==> src/rtl/reg_oper_unit.sv <==
// reg_oper_unit: WIDTH-bit operand register executing one operation per
// start request (hold, load, shl, shr, rotl, rotr, inc, dec).
// Shifts and rotates move one bit per clock, paced by busy/done.
//
// Optional feature macro: REGOP_ARITH_SHIFT_EN
//   defined   -> shr fills with the current MSB (arithmetic shift), sin ignored
//   undefined -> shr fills with sin (logical/serial shift)
//
// Handshake: start_i (with op_i/in_i/amt_i) is accepted on a rising edge only
// while busy_o=0; a start while busy_o=1 is dropped, not queued. done_o is a
// one-cycle pulse in the cycle following completion of the accepted request,
// so a new start may be issued in the same cycle done_o=1.
module reg_oper_unit #(
  parameter int WIDTH = 4,
  parameter int AMT_W = 2
) (
  input  logic             clk_i,
  input  logic             reset_i,
  input  logic             start_i,
  input  logic [2:0]       op_i,
  input  logic [WIDTH-1:0] in_i,
  input  logic [AMT_W-1:0] amt_i,
  input  logic             sin_i,
  output logic [WIDTH-1:0] o_o,
  output logic             cout_o,
  output logic             busy_o,
  output logic             done_o,
  output logic             dbg_state_o
);

  localparam logic [2:0] OP_HOLD = 3'b000;
  localparam logic [2:0] OP_LOAD = 3'b001;
  localparam logic [2:0] OP_SHL  = 3'b010;
  localparam logic [2:0] OP_SHR  = 3'b011;
  localparam logic [2:0] OP_ROTL = 3'b100;
  localparam logic [2:0] OP_ROTR = 3'b101;
  localparam logic [2:0] OP_INC  = 3'b110;
  localparam logic [2:0] OP_DEC  = 3'b111;

  typedef enum logic [0:0] {
    S_IDLE = 1'b0,
    S_RUN  = 1'b1
  } state_t;

  state_t           state_q, state_d;
  logic [AMT_W-1:0] cnt_q,   cnt_d;
  logic [2:0]       op_q,    op_d;
  logic [WIDTH-1:0] o_q,     o_d;
  logic             cout_q,  cout_d;
  logic             done_q,  done_d;

  // One-position step for the latched shift/rotate op
  logic [WIDTH-1:0] step_val;
  logic             step_c;
  logic             shr_fill;
  // Arithmetic helpers for inc/dec
  logic [WIDTH:0]   inc_sum;
  logic             start_is_shift;

  // shr fill bit: MSB replication or live serial input
  always_comb begin
`ifdef REGOP_ARITH_SHIFT_EN
    shr_fill = o_q[WIDTH-1];
`else
    shr_fill = sin_i;
`endif
  end

  // Single-position shift/rotate of the register for the latched op
  always_comb begin
    step_val = o_q;
    step_c   = cout_q;
    case (op_q)
      OP_SHL: begin
        step_val = {o_q[WIDTH-2:0], sin_i};
        step_c   = o_q[WIDTH-1];
      end
      OP_SHR: begin
        step_val = {shr_fill, o_q[WIDTH-1:1]};
        step_c   = o_q[0];
      end
      OP_ROTL: begin
        step_val = {o_q[WIDTH-2:0], o_q[WIDTH-1]};
        step_c   = o_q[WIDTH-1];
      end
      OP_ROTR: begin
        step_val = {o_q[0], o_q[WIDTH-1:1]};
        step_c   = o_q[0];
      end
      default: begin
        step_val = o_q;
        step_c   = cout_q;
      end
    endcase
  end

  // Decode of the incoming request and the increment carry chain
  always_comb begin
    start_is_shift = (op_i == OP_SHL) || (op_i == OP_SHR) ||
                     (op_i == OP_ROTL) || (op_i == OP_ROTR);
    inc_sum        = {1'b0, o_q} + {{WIDTH{1'b0}}, 1'b1};
  end

  // Next-state and datapath update; IDLE accepts requests, RUN steps once per edge
  always_comb begin
    state_d = state_q;
    cnt_d   = cnt_q;
    op_d    = op_q;
    o_d     = o_q;
    cout_d  = cout_q;
    done_d  = 1'b0;
    case (state_q)
      S_IDLE: begin
        if (start_i) begin
          if (start_is_shift && (amt_i != '0)) begin
            // Capture only; the first bit moves on the next edge
            state_d = S_RUN;
            cnt_d   = amt_i;
            op_d    = op_i;
          end else begin
            done_d = 1'b1;
            case (op_i)
              OP_LOAD: begin
                o_d    = in_i;
                cout_d = 1'b0;
              end
              OP_INC: begin
                o_d    = inc_sum[WIDTH-1:0];
                cout_d = inc_sum[WIDTH];
              end
              OP_DEC: begin
                o_d    = o_q - {{(WIDTH-1){1'b0}}, 1'b1};
                cout_d = (o_q == '0);
              end
              default: begin
                // hold, or a shift/rotate with amt=0: value kept, cout cleared
                o_d    = o_q;
                cout_d = 1'b0;
              end
            endcase
          end
        end
      end
      S_RUN: begin
        o_d    = step_val;
        cout_d = step_c;
        cnt_d  = cnt_q - AMT_W'(1);
        if (cnt_q == AMT_W'(1)) begin
          state_d = S_IDLE;
          done_d  = 1'b1;
        end
      end
      default: begin
        state_d = S_IDLE;
      end
    endcase
  end

  // State register; synchronous reset aborts any operation without a done pulse
  always_ff @(posedge clk_i) begin
    if (reset_i) begin
      state_q <= S_IDLE;
      cnt_q   <= '0;
      op_q    <= OP_HOLD;
      o_q     <= '0;
      cout_q  <= 1'b0;
      done_q  <= 1'b0;
    end else begin
      state_q <= state_d;
      cnt_q   <= cnt_d;
      op_q    <= op_d;
      o_q     <= o_d;
      cout_q  <= cout_d;
      done_q  <= done_d;
    end
  end

  // Output mapping
  always_comb begin
    o_o         = o_q;
    cout_o      = cout_q;
    busy_o      = (state_q == S_RUN);
    done_o      = done_q;
    dbg_state_o = state_q;
  end

endmodule

==> config.mk <==
export PLATFORM = asap7
export DESIGN_NAME = reg_oper_unit
export DESIGN_NICKNAME = d
export VERILOG_FILES = /design/src/rtl/reg_oper_unit.sv
export SDC_FILE = /design/constraint.sdc
export NUM_CORES = 1
export LEC_CHECK = 0
export ABC_AREA = 1
export BUFFER_PORTS_ARGS = -buffer_cell BUFx2_ASAP7_75t_R
export CELL_PAD_IN_SITES_DETAIL_PLACEMENT = 1
export CELL_PAD_IN_SITES_GLOBAL_PLACEMENT = 1
export CORE_MARGIN = 0.5
export CORE_UTILIZATION = 30
export CORNER = BC
export CTS_CLUSTER_DIAMETER = 40
export DETAILED_ROUTE_END_ITERATION = 16
export PLACE_DENSITY = 0.72
export SETUP_SLACK_MARGIN = 20.0
export SLEW_MARGIN = 20
export SYNTH_ARGS = -nofsm -noshare
export SYNTH_HDL_FRONTEND = slang
export SYNTH_SLANG_ARGS = --single-unit
==> constraint.sdc <==
# times in ps, capacitances in fF
create_clock -name clk_i -period 172 [get_ports clk_i]
set_input_delay 34.4 -clock clk_i [delete_from_list [all_inputs] [get_ports clk_i]]
set_output_delay 34.4 -clock clk_i [all_outputs]
set_load 2 [all_outputs]
# == Word level (Yosys, flattened, before mapping) ==
# Cells that the tools add are included.
# W data, S select, Z words.
# word_totals
register_bits,12
elab_cells,61
in_bits,13
output_inout_bits,8
# op_classes
reduce_logical,12
add_sub_neg,3
eq_ne,18
bitwise,1
muxes,21
# op_table
cell,n
$eq A3 B3 Y1 const B,6
$pmux W4 S4,1
$eq A3 B2 Y1 const B,4
$pmux W4 S3,1
$pmux W1 S2,5
$mux W1,8
$mux W4,2
$pmux W4 S2,1
$ne A2 B2 Y1 const B,3
$reduce_and A3 Y1,2
$add A4 B1 Y5 const B,1
$ne A5 B1 Y1 const B,1
$logic_not A4 Y1,1
$mux W2,2
$ne A4 B1 Y1 const B,1
$pmux W2 S2,1
$reduce_and A4 Y1,1
$reduce_or A2 Y1,2
$sub A4 B1 Y4 const B,1
$eq A3 B1 Y1 const B,1
$logic_or A1 B1 Y1,3
$ne A3 B3 Y1 const B,1
$eq A2 B1 Y1 const B,1
$reduce_and A2 Y1,1
other kinds (4),4

# == Depth between registers and ports, before layout ==
# Gate-level depths: netlist of the first run.
# depth
ltp_word,8
ltp_mapped,8
ltp_nobuf,7

# == Worst setup path after synthesis of the first run ==
# Ideal clock, no wire load.
# synth_path
kind,reg-to-reg
from,register op_q[2]
to,register o_q[1] (netlist: o_o[1])
stages_incl_launch_ff,6
arrival_time_ps,140.2
setup_ps,15.2
synth_period_minus_slack_ps,155.4
path_buffers,0
t_required_ps,156.8
slack_ps,16.6
path_cell_list,DFFHQNx1 -> XNOR2x1 -> INVx3 -> AOI22x1 -> AO21x1 -> AOI21x1
# synth_via
elab_chain_cells,3
elab_cells_between_ends,8
cone_classes,5 x eq/ne; 2 x mux; 1 x reduce/logical
# synth_rtl
item,line_no,text
start: declaration,47,"logic [2:0] op_q, op_d;"
start signal: assignment,171,op_q <= op_d;
$eq A3 B3 Y1 / $eq A3 B2 Y1 (equally long branches),73,case (op_q)
$pmux W4 S4 / $ne A5 B1 Y1 (equally long branches),--,
$pmux W4 S2 / $reduce_and A4 Y1 (equally long branches),--,
end signal: assignment,165,o_q <= '0;
end signal: assignment,172,o_q <= o_d;
end: declaration,48,"logic [WIDTH-1:0] o_q, o_d;"
# Parallel ways exist; a longest one is shown, timed or not.
# A chain may end at the register's enable or synchronous reset.

# == Worst setup path after layout of the first run ==
# layout_path
from,register o_q[0] (netlist: o_o[0])
to,output o_o[0]
# layout_rtl
item,line_no,text
end: declaration,24,"output logic [WIDTH-1:0] o_o,"
# No word-level cell between the ends.

==> impl_metrics.toml, run 1 <==
[detailed_routing]
via_count = 1228
routed_wl_um = 340
drc = 0
vias_per_cell = 5.34
wl_per_cell_um = 1.48
firstDrtPassIters = 3
ant_nets = 0
drt_iter0_drc = 16

[timing]
setup_slack_ps = 19.0
finalCritPeriodShare_pct = 88.9
slew_viol_final = 0
holdWs_ps = 18.2
fmax_ghz = 6.54
skew_ps = 1.89
tns_ps = 0
finalSetupViolCount = 0
tightest_slew_ps = 52.3
maxSlewHeadroom_pct = 83.6
hold_viol_final = 0
fin_crit_ps = 153
rsz0062_at_grt = "true"

[placement]
dp_slack_ps = 9.55
dpl.hpwl_um = 264
port_buffers = 20
dpl.cell_count = 209
placed_cell_area_um2 = 18.8
gp_congestion = 0.508

[worst_hold_path]
hp-start = "reset_i"
hp-class = "in -> reg"

[clock_network]
cts_max_path_buffers = 2
ctsHoldBuffers = 0
cts_tree = "done"
htreeDepth = 1
cts.reportedPaths.clkPinSlew_ps = 19
insertion_delay_ps = 31
clock_sinks = 12
numCtsBuffers = 3
root_buffer = "BUFx2"

[pwr]
p_per_area_nw_per_um2 = 18800
seqPwrFrac_pct = 33.7
p_leak_nw = 13.8
p_sw_share_pct = 38.1
switching_power_mw = 0.150
ir_drop_v = 0.00351
p_comb_share_pct = 46.8
p_int_mw = 0.244
power_frac_clock_pct = 19.5

[synth]
ys_top_cells_by_area = "DFFHQNx1 22%, AOI21x1 12%, NAND2x1 9.3%, OAI21x1 8.0%, OA21x2 6.4%"
synth_top_area_share_pct = 21.8
syn_avg_cell_area_um2 = 0.116
synth_cell_types = 28
syn_inst = 138
synth_area_um2 = 16.0
seq_area_frac_synth_pct = 21.8
synth_top_area_cell = "DFFHQNx1"
syn_nets = 151
ys_warn_count = 1
ys_ff_latch = 12

[floorplanning]
die-area_um2 = 69.0
initial_core_util_pct = 31.5
dieWidth_um = 8.31
die_h_um = 8.31
num_rows = 26
io_pins = 21
core_region_area_um2 = 50.8

[global_routing]
grt_first_pass_wirelength_um = 573
grt_pass1_vias = 1288
grt_max_degree = 9
track_usage_pct = 6.76
grt-ovfl-total = 0

[finish]
n_fill_cell = 352
design_area_um2 = 21.0
finalNonFillerCells = 230
multiInputGateArea_um2 = 10.6
areaGrowthSynthToFinish_pct = 31.0
drive_above_1_share_pct = 47.2
final_cell_mix = "22 x BUFx2, 18 x BUFx3, 17 x NAND2x1, 16 x AOI21x1, 12 x INVx1"
diodes = 0
final_common_cell = "BUFx2"
final_nets = 192
seq_area_um2 = 3.56

[critical_path]
endpoint_kind = "primary output"
critPathLaunch = "o_o[0]$_SDFFE_PP0P_"
arrival_ps = 119
start_kind = "register"
crit_fanout = 4
regToRegStartpoint = "o_o[0]$_SDFFE_PP0P_"
crit_type = "reg -> out"
cp.required_ps = 138

[outcome]
status = "finished, final reports clean"

[flow_run]
drv_cap = 0
## power groups by stage
stage | Sequential, mW | Clock [mW] | Combinational, mW
after CTS | 0.133 | 0.0775 | 0.181
after floorplan | 0.133 | 0 | 0.135
after global routing | 0.134 | 0.0805 | 0.193
after global placement | 0.139 | 0 | 0.154
after detailed placement | 0.139 | 0 | 0.156
final | 0.133 | 0.0769 | 0.185
## cells by family (layout without fill, tap and decap cells)
family	count (synthesis)	after routing	synth area share [%]
compound gates	47	47	32.4
simple gates	47	47	30.6
buf+inv	29	69	12.0
flops	12	12	21.8
xor+xnor	3	3	3.18
## cell type report
class                      count  area share (%)
inverter                      22            5.62
timing repair buffer          43            18.1
clock buffer                   4            1.60
tap                           52            7.22
multi-input combinational     97            50.5
sequential                    12            16.9
## flip-flops by register name, indices dropped and copies added (netlist names)
register / cells
o_o: 4
op_q: 3
cnt_q: 2
busy_o: 1
cout_o: 1
done_o: 1
## repair_timing
action | in CTS | in global routing
pin swaps | 5 | 6
endpoints found under the setup margin | 10 | 10
gates resized for setup | 7 | 5
setup buffers | 16 | 1
## final timing paths
check                               end  slack, ps  cells past startpoint
hold / removal    cnt_q[1]$_SDFFE_PP0P_         18                      2
setup / recovery                 o_o[0]         19                      3
setup reg to reg    cout_o$_SDFFE_PP0P_         19                      7
hold reg to reg     cout_o$_SDFFE_PP0P_         47                      3
## synth_stat cells
master	n
BUFx3	2
AND3x2	1
NOR2x1	10
INVx2	5
XOR2x2	1
AO21x1	8
AND2x2	3
AOI211x1	1
NOR2x2	2
AND4x1	1
INVx1	14
BUFx12f	1
OAI21x1	11
OR3x1	1
OA21x2	10
DFFHQNx1	12
BUFx2	3
XOR2x1	1
AOI22x1	1
BUFx6f	1
NOR3x1	1
XNOR2x1	1
INVx3	3
NAND3x1	3
NAND2x1	17
AND3x1	2
NAND2x2	6
AOI21x1	16
## routing by layer
layer | track usage, % | wire, µm | vias to the layer above
M1 | - | - | 520
M2 | 14.5 | 138 | 656
M6 | 0 | 0 | 0
M7 | 0 | 0 | -
M4 | 2.45 | 23 | 8
M3 | 14.7 | 174 | 44
M5 | 0.768 | 5 | 0
## through the flow
step                util (%)  power (mW)
floorplan                  -       0.268
global placement        37.0       0.293
detailed placement      37.0       0.294
CTS                     40.9       0.391
global route            41.3       0.407
finish                  41.3       0.395
## worst max-delay path, stage by stage (launching register included)
cell	delay [ps]
DFFHQNx2	49
INVx3	9
BUFx6f	14
BUFx2	15
No activity file was read; power rests on OpenSTA's default activity.
==> run 2, diff against run 1 <==
--- a/config.mk
+++ b/config.mk
@@ -6,15 +6,16 @@
 export NUM_CORES = 1
 export LEC_CHECK = 0
 export ABC_AREA = 1
-export BUFFER_PORTS_ARGS = -buffer_cell BUFx2_ASAP7_75t_R
 export CELL_PAD_IN_SITES_DETAIL_PLACEMENT = 1
 export CELL_PAD_IN_SITES_GLOBAL_PLACEMENT = 1
 export CORE_MARGIN = 0.5
 export CORE_UTILIZATION = 30
 export CORNER = BC
 export CTS_CLUSTER_DIAMETER = 40
+export CTS_CLUSTER_SIZE = 14
 export DETAILED_ROUTE_END_ITERATION = 16
-export PLACE_DENSITY = 0.72
+export DONT_BUFFER_PORTS = 1
+export PLACE_DENSITY = 0.68
 export SETUP_SLACK_MARGIN = 20.0
 export SLEW_MARGIN = 20
 export SYNTH_ARGS = -nofsm -noshare
==> constraint.sdc (replaced) <==
# times in ps, capacitances in fF
create_clock -name clk_i -period 172 [get_ports clk_i]
set_input_delay 17.2 -clock clk_i [delete_from_list [all_inputs] [get_ports clk_i]]
set_output_delay 17.2 -clock clk_i [all_outputs]
set_load 2 [all_outputs]
==> run 2 against run 1 <==
Clock skew down 0.17 ps. Combinational power down 17%. Sequential share of layout area up 1.8 points. Critical path depth up 4. Core utilization down 4.1 points. Cell area down 9.9%. Via count down 3.8%. First-iteration DRC count down 69%. Sequential cell count unchanged. Critical endpoint is now o_o[1]$_SDFFE_PP0P_. Largest cell class unchanged.
==> impl_metrics.toml, run 2 (synthesis results as in run 1) <==
[floorplanning]
initial_core_util_pct = 31.5
core_region_area_um2 = 50.8
num_rows = 26
dieWidth_um = 8.31
die-area_um2 = 69.0
die_h_um = 8.31
io_pins = 21

[critical_path]
regToRegStartpoint = "o_o[1]$_SDFFE_PP0P_"
crit_type = "reg -> reg"
regToRegSetupSlack_ps = 23
reg2reg_depth = 7
critPathLaunch = "o_o[1]$_SDFFE_PP0P_"
start_kind = "register"
crit_fanout = 6
crit_path_end = "o_o[1]$_SDFFE_PP0P_"
cp.required_ps = 197
arrival_ps = 174
r2r_end = "o_o[1]$_SDFFE_PP0P_"
endpoint_kind = "register"

[placement]
dp_slack_ps = 15.0
dpl.cell_count = 192
port_buffers = 0
placed_cell_area_um2 = 17.5
gp_congestion = 0.497
dpl.hpwl_um = 266

[global_routing]
grt_max_degree = 9
grt_first_pass_wirelength_um = 519
grt-ovfl-total = 0
grt_pass1_vias = 1191
track_usage_pct = 6.15

[detailed_routing]
ant_nets = 0
via_count = 1181
wl_m4_um = 19
firstDrtPassIters = 2
vias_per_cell = 5.65
routed_wl_um = 312
wl_per_cell_um = 1.49
drc = 0
wl_m2_um = 117
wl_m3_um = 159
drt_iter0_drc = 5

[clock_network]
insertion_delay_ps = 31
cts_max_path_buffers = 2
cts_tree = "done"
numCtsBuffers = 3
clock_sinks = 12
cts.reportedPaths.clkPinSlew_ps = 19
htreeDepth = 1
root_buffer = "BUFx2"

[pwr]
switching_power_mw = 0.141
power_frac_clock_pct = 21.2
p_int_mw = 0.224
ir_drop_v = 0.00303
p_comb_share_pct = 41.8
p_sw_share_pct = 38.7
p_total_mw = 0.366
p_leak_nw = 11.5
seqPwrFrac_pct = 36.9
p_per_area_nw_per_um2 = 19300

[timing]
maxSlewHeadroom_pct = 84.8
setup_slack_ps = 22.6
fmax_ghz = 6.69
tightest_slew_ps = 48.7
finalSetupViolCount = 0
rsz0062_at_grt = "true"
fin_crit_ps = 149
slew_viol_final = 0
hold_viol_final = 0
tns_ps = 0
holdWs_ps = 1.22
skew_ps = 1.72
finalCritPeriodShare_pct = 86.9

[finish]
design_area_um2 = 18.9
largest_register_ffs = 4
finalNonFillerCells = 209
diodes = 0
areaGrowthSynthToFinish_pct = 18.0
drive_above_1_share_pct = 38.2
final_cell_mix = "17 x NAND2x1, 16 x AOI21x1, 14 x INVx1, 13 x BUFx3, 12 x BUFx2"
final_nets = 171
final_util_pct = 37.2
final_common_cell = "NAND2x1"

[worst_hold_path]
hp-class = "in -> reg"

[flow_run]
drv_cap = 0

[outcome]
status = "finished, final reports clean"
run 2: cell types whose count changed in the layout (fill, tap and decap cells not counted), sizes merged:
| cell | before | now |
|---|---|---|
| BUF | 47 | 26 |
run 2: layer usage:
layer	vias to the layer above	GRT usage [%]	part of all wire [%]
M1	478	-	-
M2	642	12.7	38
M3	44	12.7	51
M4	17	1.71	6.1
M5	0	2.75	5.1
M6	0	0	0
M7	-	0	0
run 2: worst min path at each step:
stage	to	startpoint	cells past startpoint
6_report	op_q[1]$_SDFFE_PP0P_	op_i[1]	2
3_5_place_dp	cnt_q[1]$_SDFFE_PP0P_	reset_i	1
4_1_cts	op_q[1]$_SDFFE_PP0P_	op_i[1]	2
3_3_place_gp	cnt_q[1]$_SDFFE_PP0P_	reset_i	1
5_1_grt	op_q[1]$_SDFFE_PP0P_	op_i[1]	2
2_1_floorplan	op_q[2]$_SDFFE_PP0P_	op_i[1]	1
run 2: critical path, cell delays in order (launching register included):
cell and delay (ps):
DFFHQNx2 57, INVx2 18, NAND2x2 14, NAND2x1 12, AOI21x1 10, AOI21x1 11
NOR2x1 11, AOI21x1 9
run 2: timing repair:
item	in CTS	in global routing
gates resized for setup	1	1
cloned	0	0
setup buffers	2	2
pin swaps	1	3
hold endpoints to repair	12	0
setup endpoints to repair	5	5
hold buffers	9	0
run 2: final cells by class:
cell class / count / area (µm²)
tap: 52 / 1.52
clock buffer: 4 / 0.335
sequential: 12 / 3.54
fill: 318 / 31.9
multi-input combinational: 97 / 10.6
inverter: 22 / 1.12
timing repair buffer: 22 / 1.79
run 2: power groups by stage:
| stage | Combinational (mW) | Clock [mW] | Sequential, mW |
|---|---|---|---|
| after global placement | 0.138 | 0 | 0.139 |
| after CTS | 0.151 | 0.0784 | 0.135 |
| after detailed placement | 0.140 | 0 | 0.139 |
| after floorplan | 0.135 | 0 | 0.133 |
| after global routing | 0.160 | 0.0810 | 0.136 |
| final | 0.153 | 0.0777 | 0.135 |
